File: src/rtl/demux_1_2.sv
// rtl/demux_1_2.sv - registered 1-to-2 stream demultiplexer with per-port holding registers
//
// Steers the input stream d to port A (sreg=0) or port B (sreg=1). Each port
// has a one-entry holding register with a valid/ready handshake. A stalled port
// therefore only blocks words routed to itself.
//
// Ports:
//   clk      rising-edge clock
//   reset    asynchronous active-low reset
//   d        input data, meaningful while d_valid=1
//   d_valid  input data valid
//   d_ready  input accepted this cycle (combinational from sreg and the
//            selected port's valid/ready, never from d_valid)
//   sreg     route select sampled with d: 0 -> A, 1 -> B
//   a        port A data (registered)
//   a_valid  port A holds a word
//   a_ready  port A consumer accepts
//   b        port B data (registered)
//   b_valid  port B holds a word
//   b_ready  port B consumer accepts

module demux_1_2 #(
    parameter int width = 8
) (
    input  logic             clk,
    input  logic             reset,
    input  logic [width-1:0] d,
    input  logic             d_valid,
    output logic             d_ready,
    input  logic             sreg,
    output logic [width-1:0] a,
    output logic             a_valid,
    input  logic             a_ready,
    output logic [width-1:0] b,
    output logic             b_valid,
    input  logic             b_ready
);

    logic [width-1:0] a_q, a_d;
    logic [width-1:0] b_q, b_d;
    logic             a_valid_q, a_valid_d;
    logic             b_valid_q, b_valid_d;
    logic             in_xfer;

    // A port can take a word when it is empty or is being drained this cycle.
    // That second case lets a full port pass data through at full rate.
    assign d_ready = sreg ? (!b_valid_q || b_ready) : (!a_valid_q || a_ready);
    assign in_xfer = d_valid && d_ready;

    always_comb begin
        a_d       = a_q;
        a_valid_d = a_valid_q;
        b_d       = b_q;
        b_valid_d = b_valid_q;

        // A load wins over a drain. The word being read leaves and the new
        // word takes its place in the same edge.
        if (in_xfer && !sreg) begin
            a_d       = d;
            a_valid_d = 1'b1;
        end else if (a_valid_q && a_ready) begin
            a_valid_d = 1'b0;
        end

        if (in_xfer && sreg) begin
            b_d       = d;
            b_valid_d = 1'b1;
        end else if (b_valid_q && b_ready) begin
            b_valid_d = 1'b0;
        end
    end

    always_ff @(posedge clk or negedge reset) begin
        if (!reset) begin
            a_q       <= '0;
            b_q       <= '0;
            a_valid_q <= 1'b0;
            b_valid_q <= 1'b0;
        end else begin
            a_q       <= a_d;
            b_q       <= b_d;
            a_valid_q <= a_valid_d;
            b_valid_q <= b_valid_d;
        end
    end

    assign a       = a_q;
    assign b       = b_q;
    assign a_valid = a_valid_q;
    assign b_valid = b_valid_q;

endmodule

File: config.mk
export PLATFORM = ihp-sg13g2
export DESIGN_NAME = demux_1_2
export DESIGN_NICKNAME = d
export VERILOG_FILES = /design/src/rtl/demux_1_2.sv
export SDC_FILE = /design/constraint.sdc
export NUM_CORES = 1
export LEC_CHECK = 0
export BUFFER_PORTS_ARGS = -buffer_cell sg13g2_buf_2
export CAP_MARGIN = 10
export CELL_PAD_IN_SITES_DETAIL_PLACEMENT = 1
export CELL_PAD_IN_SITES_GLOBAL_PLACEMENT = 1
export CORE_AREA = 20 20 83 86
export DETAILED_ROUTE_END_ITERATION = 8
export DIE_AREA = 0 0 103 106
export MAX_ROUTING_LAYER = Metal4
export PLACE_DENSITY = 0.67
export SLEW_MARGIN = 10
export SYNTH_ARGS = -nofsm -noshare
export SYNTH_HDL_FRONTEND = slang
export SYNTH_SLANG_ARGS = --single-unit
File: constraint.sdc
create_clock -name clk -period 0.95 [get_ports clk]
set_input_delay 0 -clock clk [delete_from_list [all_inputs] [get_ports clk]]
set_output_delay 0 -clock clk [all_outputs]
set_load 0.05 [all_outputs]
# [After elaboration in Yosys (flattened, before gate mapping)]
# Cells that the tools add are included.
# W data, S select, Z words.
[totals] romBits=0 latch_bits=0 reg_bits=18 n_memories=0 word_cells=21 ramBits=0
[op_classes] magnitude_cmp=0 eq_ne=0 bitwise_logic=0 add_sub_neg=0 n_shift=0 n_div=0 mux=5 multipliers=0 n_reduce_logical=12
[ops] cell="$logic_and A1 B1 Y1" n=5
[ops] cell="$mux W1" n=5
[ops] cell="$reduce_bool A2 Y1" n=2
[ops] cell="$logic_not A1 Y1" n=3
[ops] cell="$logic_or A1 B1 Y1" n=2

# [Logic depth before layout (Yosys ltp)]
# Gate-level depths: netlist (run 1).
[depth] ltp_word=6 depth_mapped=4

# [Least setup slack after synthesis (run 1)]
# OpenSTA, ideal clock, no wires.
[synth_path] path_kind="register to register" start="register b_valid_q (netlist: b_valid)" end="register b_q[0] (netlist: b[0])" required_time_ns=0.827 t_arrival_ns=0.769 path_stages_with_launch=4 period_less_slack_ns=0.892 slack_ns=0.058 path_buffers=0 path_cell_list="dfrbpq_1 nor2b_2 nor2_2 mux2_1"
[synth_via] elab_chain_len=5
[synth_rtl] element="start, declared" line="42" rtl="logic b_valid_q, b_valid_d;"
[synth_rtl] element="start signal, assigned" line="83" rtl="b_valid_q <= b_valid_d;"
[synth_rtl] element="$logic_not A1 Y1" line="47" rtl="assign d_ready = sreg ? (!b_valid_q || b_ready) : (!a_valid_q || a_ready);"
[synth_rtl] element="$logic_or A1 B1 Y1" line="47"
[synth_rtl] element="$mux W1" line="47"
[synth_rtl] element="$logic_and A1 B1 Y1" line="48" rtl="assign in_xfer = d_valid && d_ready;"
[synth_rtl] element="$logic_and A1 B1 Y1" line="65" rtl="if (in_xfer && sreg) begin"
[synth_rtl] element="end signal, assigned" line="76" rtl="b_q <= '0;"
[synth_rtl] element="end signal, assigned" line="81" rtl="b_q <= b_d;"
[synth_rtl] element="end, declared" line="40" rtl="logic [width-1:0] b_q, b_d;"
# No other way between the ends.
# A chain may end at the register's enable or synchronous reset.

# [Worst setup path after layout (run 1)]
[layout_path] start="input d_valid" end="register a_q[1] (netlist: a[1])"
[layout_via] elab_chain_len=2
[layout_rtl] element="start, declared" line="28" rtl="input logic d_valid,"
[layout_rtl] element="$logic_and A1 B1 Y1" line="48"
[layout_rtl] element="$logic_and A1 B1 Y1" line="58" rtl="if (in_xfer && !sreg) begin"
[layout_rtl] element="end signal, assigned" line="75" rtl="a_q <= '0;"
[layout_rtl] element="end signal, assigned" line="80" rtl="a_q <= a_d;"
[layout_rtl] element="end, declared" line="39" rtl="logic [width-1:0] a_q, a_d;"
# No other way between the ends.

==> flow_summary.json, run 1 <==
{
  "drv_fanout": 0,
  "hold_start": "sreg",
  "post-dp-hpwl_mm": 1.98,
  "powerDensity_mw_per_mm2": 1120,
  "track_usage_pct": 4.67,
  "synth.avg_cell_area_sq_um": 28.9,
  "synth.most_common_cell": "dfrbpq_1",
  "overflow": 0,
  "worstSkewPairLatency_ns": 0.18,
  "placed_area_sq_mm": 0.00158,
  "wirelength_mm": 2.54,
  "p_int_mw": 1.45,
  "cts_buffer_depth": 2,
  "hold_viol_final": 0,
  "status": "complete, no violations",
  "ys_seq_elements": 18,
  "synth.top_cells.by_count": "18 x dfrbpq_1, 16 x mux2_1, 2 x nand2b_1, 2 x nor2b_2",
  "dr.pass1.iters": 4,
  "start_kind": "input pin",
  "nNetsFinal": 105,
  "synth.area.top_cells": "dfrbpq_1 68%, mux2_1 22%, nor2b_2 2.0%, buf_8 1.8%, nand2b_1 1.4%",
  "n_antenna_cell": 0,
  "ys_seq_area_share_pct": 67.9,
  "gp_congestion": 0.673,
  "htree_levels": 2,
  "crit_end": "a[1]",
  "vias_per_cell": 5.07,
  "start_util_pct": 34.4,
  "crit_fanout": 8,
  "power.share.clock_pct": 13.8,
  "layout-drive-gt1-share_pct": 47.3,
  "synthFlopType": "dfrbpq_1",
  "drc": 0,
  "io_pins": 33,
  "cellLeakagePower_nw": 132,
  "final.period_utilization_pct": 93.1,
  "end_kind": "flip-flop",
  "rsz0062_at_grt": "false",
  "slew_headroom_pct": 89.6,
  "arrival_ns": 0.95,
  "reg2reg_from": "a_valid",
  "synthesis.nets": 59,
  "numCtsBuffers": 5,
  "ant_nets": 0,
  "finalSetupTns_ns": 0,
  "wire_per_inst_um": 27.9,
  "dieArea_sq_mm": 0.0109,
  "cts.sinks": 18,
  "antenna_found_initial": 0,
  "num_rows": 16,
  "switchingPower_uw": 496,
  "worst_r2r_endpoint": "a[1]",
  "drv_cap": 0,
  "ir_worst_vdd_v": 0.00420,
  "cts_tree": "built",
  "combPwrFrac_pct": 24.2,
  "first_iter_violations": 26,
  "cts_setup_buffers": 0,
  "port-buffer-count": 32,
  "cts-root-buf": "buf_2",
  "die_h_um": 106,
  "stdcell_area_sq_mm": 0.00174,
  "r2r_cells": 3,
  "grt_pass1_wl_mm": 3.58,
  "die_x_um": 103,
  "grt_pass1_vias": 516,
  "cpPeakStageDelay_ns": 0.34,
  "required_ns": 1.02,
  "criticalPathCategory": "in -> reg",
  "fin_worst_skew_ns": 0.00243,
  "finish.utilization_pct": 46.0,
  "ff2ff_setup_slack_ns": 0.12,
  "clk_pin_slew_worst_paths_ns": 0.05,
  "min_path_cells": 3,
  "path_cells": "dlygate4sd3_1 -> buf_2 -> nand2b_1 -> nor2b_2 -> mux2_1",
  "crit_path_start": "d_valid",
  "synth_top_area_share_pct": 67.9,
  "seq_power_share_pct": 62.0,
  "syn_to_final_growth_pct": 33.7,
  "hp-class": "in -> reg",
  "fp.coreArea_sq_mm": 0.00377,
  "synth_cells": 45,
  "yosys.area.top_type": "dfrbpq_1",
  "nWellTaps": 0,
  "crit_slowest_cell": "dlygate4sd3_1",
  "fmax_mhz": 1130,
  "switching_share_pct": 25.5,
  "setup_viol": 0,
  "netlist_area_sq_mm": 0.00130,
  "drv_slew": 0,
  "tightest_slew_ns": 0.260,
  "grt_start_max_net_pins": 9,
  "synth.distinct_cells": 11,
  "period_minus_slack_ns": 0.885,
  "vias": 461,
  "yosys_warnings": 1
}
==> how the worst min path moves through the flow <==
stage | to | slack, ns
6_report | b_valid | 0.02
5_1_grt | b[4] | 0.0004
4_1_cts | b[0] | 0.0008
3_5_place_dp | b[0] | 0.20
3_3_place_gp | b_valid | 0.20
2_1_floorplan | a[0] | 0.1
==> power by group through the flow <==
stage                     clock network [mW]  logic [mW]  registers (mW)
final                                  0.269       0.471            1.20
after floorplan                            0       0.102            1.43
after global routing                   0.309       0.494            1.22
after CTS                              0.279       0.465            1.21
after detailed placement                   0       0.462            1.22
after global placement                     0       0.461            1.22
==> what timing repair did <==
item,4_1_cts,5_1_grt
hold buffers,1,5
endpoints found under the hold margin,1,8
resized for setup,0,0
setup endpoints to repair,0,0
==> final cells by class <==
cell class / count / area (sq um)
Multi-Input combinational cell: 26 / 394
Clock inverter: 2 / 10.9
Sequential cell: 18 / 882
Timing Repair Buffer: 40 / 405
Fill cell: 246 / 2040
Clock buffer: 5 / 45.4
==> flip-flops by register name (all words and copies together) (netlist names) <==
name	cells
a	8
a_valid	1
b	8
b_valid	1
==> critical path: cells and delay by family <==
| family | cells | cell delay, ns |
|---|---|---|
| muxes | 1 | 0.22 |
| buffers and inverters | 2 | 0.42 |
| and+or+nand+nor | 2 | 0.31 |
==> logic make-up after synthesis <==
group	synth area share [%]
mux	22.3
buf+inv	1.82
flops	67.9
compound gates	0.698
simple gates	7.26
==> per-layer routing <==
metal	global-route usage [%]	routed length, um	vias to the layer above
Metal3	5.89	1250	0
Metal2	7.63	1290	200
Metal5	-	0	-
Metal1	-	-	261
Metal4	0	0	0
==> placed cells by master (no fill, tap or decap) <==
cell type,Yosys,final
nand2b_2,1,1
nand2_1,1,1
nand2_2,1,1
nor2_1,1,1
nor2_2,1,1
nand2b_1,2,2
nor2b_2,2,2
buf_2,0,38
a21oi_1,1,1
mux2_1,16,16
dlygate4sd3_1,0,6
dfrbpq_1,18,18
buf_1,0,1
inv_1,0,2
==> per-stage QoR <==
stage / std cells / setup WS (ns) / hold WS [ns] / power, mW
after floorplan: 45 / 0.0579 / 0.0970 / 1.53
after global placement: 78 / 0.119 / 0.201 / 1.68
after detailed placement: 78 / 0.104 / 0.200 / 1.68
after CTS: 86 / 0.0471 / 0.000766 / 1.95
after global routing: 91 / 0.0272 / 0.000401 / 2.02
final: 91 / 0.0652 / 0.0154 / 1.94
(Power assumes the default switching activity.)
==> run 2, diff against run 1 <==
PLACE_DENSITY = 0.77   (was 0.67)
SETUP_SLACK_MARGIN = 0.2   (was not set)
==> run 2 against run 1 <==
Net effect: setup slack better by 0.15 ns; largest cell class unchanged; total power is 2.2% higher; combinational power grew 4%; sequential share of layout area fell by 1.2 points; clock-buffer cell count up 1.
==> flow_summary.json, run 2 (synthesis results as in run 1) <==
{
  "status": "complete, no violations",
  "ant_nets": 0,
  "drv_cap": 0,
  "num_rows": 16,
  "wire_per_inst_um": 29.9,
  "start_kind": "flip-flop",
  "arrival_ns": 0.80,
  "grt_pass1_wl_mm": 4.26,
  "antenna_found_initial": 0,
  "vias_per_cell": 5.29,
  "clk_pin_slew_worst_paths_ns": 0.06,
  "cts-root-buf": "buf_2",
  "nWellTaps": 0,
  "crit_end": "a[4]",
  "criticalPathCategory": "reg -> reg",
  "fmax_mhz": 1360,
  "tightest_slew_ns": 0.234,
  "syn_to_final_growth_pct": 37.6,
  "cts.sinks": 18,
  "fin_ws_ns": 0.216,
  "stdcell_area_sq_mm": 0.00179,
  "dr.pass1.iters": 3,
  "slew_headroom_pct": 90.7,
  "layout-drive-gt1-share_pct": 50.5,
  "wirelength_mm": 2.79,
  "crit_fanout": 8,
  "fp.coreArea_sq_mm": 0.00377,
  "hp-class": "in -> reg",
  "track_usage_pct": 5.27,
  "grt_pass1_vias": 582,
  "post-dp-hpwl_mm": 2.24,
  "numCtsBuffers": 5,
  "cts_buffer_depth": 2,
  "finalSetupTns_ns": 0,
  "nNetsFinal": 106,
  "reg2reg_from": "a_valid",
  "vias": 492,
  "layout_commonest_cell": "buf_2",
  "gp_congestion": 0.677,
  "switchingPower_uw": 515,
  "cts_tree": "built",
  "crit_slowest_cell": "dfrbpq_2",
  "rsz0062_at_grt": "true",
  "first_iter_violations": 35,
  "seq_power_share_pct": 60.8,
  "r2r_cells": 4,
  "combPwrFrac_pct": 24.7,
  "drv_slew": 0,
  "place_inst": 78,
  "die_h_um": 106,
  "start_util_pct": 34.4,
  "path_buf_inv": 1,
  "hold_slack_ns": 0.0141,
  "mostFrequentLayoutCells": "36 x buf_2, 16 x mux2_1, 16 x dfrbpq_1, 4 x buf_1, 4 x dlygate4sd3_1",
  "pre_cts_ws_ns": 0.115,
  "p_int_mw": 1.47,
  "die_x_um": 103,
  "required_ns": 1.02,
  "switching_share_pct": 25.9,
  "total_power_mw": 1.99,
  "ir_worst_vdd_v": 0.00290,
  "finish.utilization_pct": 47.4,
  "end_kind": "flip-flop",
  "period_minus_slack_ns": 0.734,
  "overflow": 0,
  "worst_r2r_endpoint": "a[4]",
  "placed_area_sq_mm": 0.00158,
  "hold_viol_final": 0,
  "grt_start_max_net_pins": 9,
  "drv_fanout": 0,
  "worstSkewPairLatency_ns": 0.18,
  "dieArea_sq_mm": 0.0109,
  "powerDensity_mw_per_mm2": 1110,
  "setup_viol": 0,
  "fin_worst_skew_ns": 0.00537,
  "cp_top_family": "flip-flops",
  "cpPeakStageDelay_ns": 0.20,
  "htree_levels": 2,
  "fillers": 249,
  "drc": 0,
  "final.period_utilization_pct": 77.2,
  "layout.cells.non_filler": 93,
  "io_pins": 33,
  "path_depth": 4,
  "port-buffer-count": 32,
  "ff2ff_setup_slack_ns": 0.22,
  "n_antenna_cell": 0,
  "crit_path_start": "a_valid",
  "cellLeakagePower_nw": 130,
  "power.share.clock_pct": 14.5,
  "path_cells": "nand2b_2 -> nor2b_2 -> buf_8 -> mux2_1"
}
-- run 2: cell count changes in the layout (fill, tap and decap cells not counted), sizes merged --
cell and delta:
dlygate4sd3 -2, buf +4
-- run 2: layout make-up --
class / instances / area [sq um] / area share [%]
clock inverter: 2 / 10.9 / 0.609
timing repair buffer: 41 / 439 / 24.6
multi-input combinational: 26 / 399 / 22.3
sequential: 18 / 885 / 49.5
clock buffer: 6 / 52.6 / 2.94
-- run 2: repair_timing --
item,4_1_cts,5_1_grt
pin swaps,1,1
resized for setup,1,2
hold buffers,0,4
setup buffers,2,1
hold endpoints to repair,0,5
setup endpoints to repair,17,12
-- run 2: metal layers --
layer   part of all wire (%)  track usage, %  up-vias  wire, um
Metal1                     -               -      264         -
Metal4                     0               0        0         0
Metal2                    51            9.01      228      1410
Metal5                     0               -        -         0
Metal3                    49            6.35        0      1380
-- run 2: power groups by stage --
stage | Sequential, mW | Combinational [mW] | Clock, mW
floorplan | 1.43 | 0.102 | 0
global placement | 1.22 | 0.461 | 0
detailed placement | 1.22 | 0.468 | 0
CTS | 1.21 | 0.480 | 0.300
global route | 1.22 | 0.514 | 0.326
finish | 1.21 | 0.490 | 0.288
-- run 2: worst min path at each step --
| stage | startpoint | cells past startpoint | slack (ns) | to |
|---|---|---|---|---|
| global placement | reset | 1 | 0.20 | a[3] |
| finish | d[7] | 2 | 0.01 | a[7] |
| global route | d[0] | 2 | 0.002 | b[0] |
| CTS | reset | 1 | 0.0005 | a[3] |
| floorplan | reset | 0 | 0.1 | a[0] |
| detailed placement | reset | 1 | 0.19 | b[3] |
-- run 2: worst register-to-register path: stages (launching register included) --
cell,delay (ns)
dfrbpq_2,0.20
nand2b_2,0.04
nor2b_2,0.12
buf_8,0.11
mux2_1,0.16
==> run 3, diff against run 2 <==
clock period = 0.8 ns   (was 0.95 ns; I/O delays follow)
==> run 3 against run 2 <==
Net effect: core utilization is 0.87 points higher; critical path type unchanged; critical path depth unchanged; design area rose by 1.8%; first-iteration DRC count fell by 74%; cell count increased by 3.2%; flip-flop and latch count is the same; sequential share of layout area is 0.89 points lower; largest power group unchanged; fmax hardly changed.
==> flow_summary.json, run 3 (synthesis results as in run 1) <==
{
  "hold_slack_ns": 0.0136,
  "place_inst": 80,
  "nNetsFinal": 109,
  "fp.coreArea_sq_mm": 0.00377,
  "metal4_length_um": 0,
  "total_power_mw": 2.36,
  "powerDensity_mw_per_mm2": 1300,
  "start_util_pct": 34.4,
  "dr.pass1.iters": 3,
  "fin_worst_skew_ns": 0.00460,
  "track_usage_pct": 5.04,
  "drv_slew": 0,
  "hold_viol_final": 0,
  "cts.sinks": 18,
  "ir_worst_vdd_v": 0.00339,
  "clk_pin_slew_worst_paths_ns": 0.06,
  "hp-class": "in -> reg",
  "end_kind": "flip-flop",
  "syn_to_final_growth_pct": 40.1,
  "rsz0062_at_grt": "true",
  "vias": 507,
  "slew_headroom_pct": 94.1,
  "io_pins": 33,
  "tightest_slew_ns": 0.148,
  "wirelength_metal2_mm": 1.34,
  "nWellTaps": 0,
  "mostFrequentLayoutCells": "37 x buf_2, 16 x mux2_1, 16 x dfrbpq_1, 5 x buf_1, 5 x dlygate4sd3_1",
  "worstSkewPairLatency_ns": 0.18,
  "grt_start_max_net_pins": 9,
  "layout_commonest_cell": "buf_2",
  "status": "complete, no violations",
  "cts_tree": "built",
  "required_ns": 0.87,
  "overflow": 0,
  "first_iter_violations": 9,
  "crit_fanout": 8,
  "drc": 0,
  "period_minus_slack_ns": 0.734,
  "drv_fanout": 0,
  "die_h_um": 106,
  "arrival_ns": 0.80,
  "vias_per_cell": 5.28,
  "ff2ff_setup_slack_ns": 0.07,
  "grt_pass1_vias": 599,
  "ant_nets": 0,
  "wirelength_mm": 2.72,
  "n_antenna_cell": 0,
  "start_kind": "flip-flop",
  "wire_per_inst_um": 28.3,
  "cts-root-buf": "buf_2",
  "drv_cap": 0,
  "htree_levels": 2,
  "numCtsBuffers": 5,
  "die_x_um": 103,
  "layout-drive-gt1-share_pct": 50.0,
  "cellLeakagePower_nw": 127,
  "fmax_mhz": 1360,
  "cts_buffer_depth": 2,
  "num_rows": 16,
  "layout.cells.non_filler": 96,
  "dr_wl_metal3_mm": 1.38,
  "setup_viol": 0,
  "criticalPathCategory": "reg -> reg",
  "dieArea_sq_mm": 0.0109,
  "final.period_utilization_pct": 91.7,
  "port-buffer-count": 32,
  "post-dp-hpwl_mm": 2.12,
  "gp_congestion": 0.679,
  "antenna_found_initial": 0,
  "grt_pass1_wl_mm": 4.00,
  "fillers": 247
}
[run 3: cell types whose count changed in the layout (fill, tap and decap cells not counted), sizes merged]
cell / delta
buf: +2
dlygate4sd3: +1
[run 3: final timing paths]
kind                               from   end  cells past startpoint
worst max-delay path            a_valid  a[2]                      4
worst min-delay path               d[7]  a[7]                      2
worst max register to register  a_valid  a[2]                      4
worst min register to register     b[0]  b[0]                      1
max in group asynchronous         reset  a[7]                      2
min in group asynchronous         reset  b[3]                      1
[run 3: metal layers]
layer	vias to the layer above	part of all wire (%)	GRT usage, %
Metal4	0	0	0
Metal1	270	-	-
Metal3	0	51	6.52
Metal5	-	0	-
Metal2	237	49	8.00
[run 3: layout make-up]
type	count	area, sq um	area share, %
Clock inverter	2	10.9	0.598
Sequential cell	18	885	48.7
Clock buffer	6	52.6	2.89
Multi-Input combinational cell	26	399	21.9
Timing Repair Buffer	44	472	25.9
[run 3: timing repair]
item | in CTS | in global routing
setup buffers | 1 | 2
hold buffers | 2 | 3
gates resized for setup | 1 | 2
hold endpoints to repair | 3 | 4
pin swaps | 0 | 1
endpoints found under the setup margin | 17 | 17
[run 3: stage by stage]
| stage | TNS, ns | instance area, sq um | worst slack, ns | util (%) |
|---|---|---|---|---|
| 6_report | 0 | 1820 | 0.0663 | 48.2 |
| 5_1_grt | 0 | 1820 | 0.00849 | 48.2 |
| 4_1_cts | 0 | 1740 | 0.0611 | 46.2 |
| 3_5_place_dp | 0 | 1630 | 0.0834 | 43.3 |
| 3_3_place_gp | 0 | 1630 | 0.0973 | 43.3 |
| 2_1_floorplan | -0.171 | 1300 | -0.0214 | - |
[run 3: power breakdown]
part           internal (mW)  switching, mW  total (mW)
sequential              1.39         0.0485        1.43
combinational          0.221          0.362       0.583
clock                  0.146          0.198       0.344
[run 3: worst max-delay path, cell delays in order, from the launching register on]
cell and delay, ns:
dfrbpq_2 0.20, nand2b_2 0.04, nor2b_2 0.12, buf_8 0.11, mux2_1 0.16
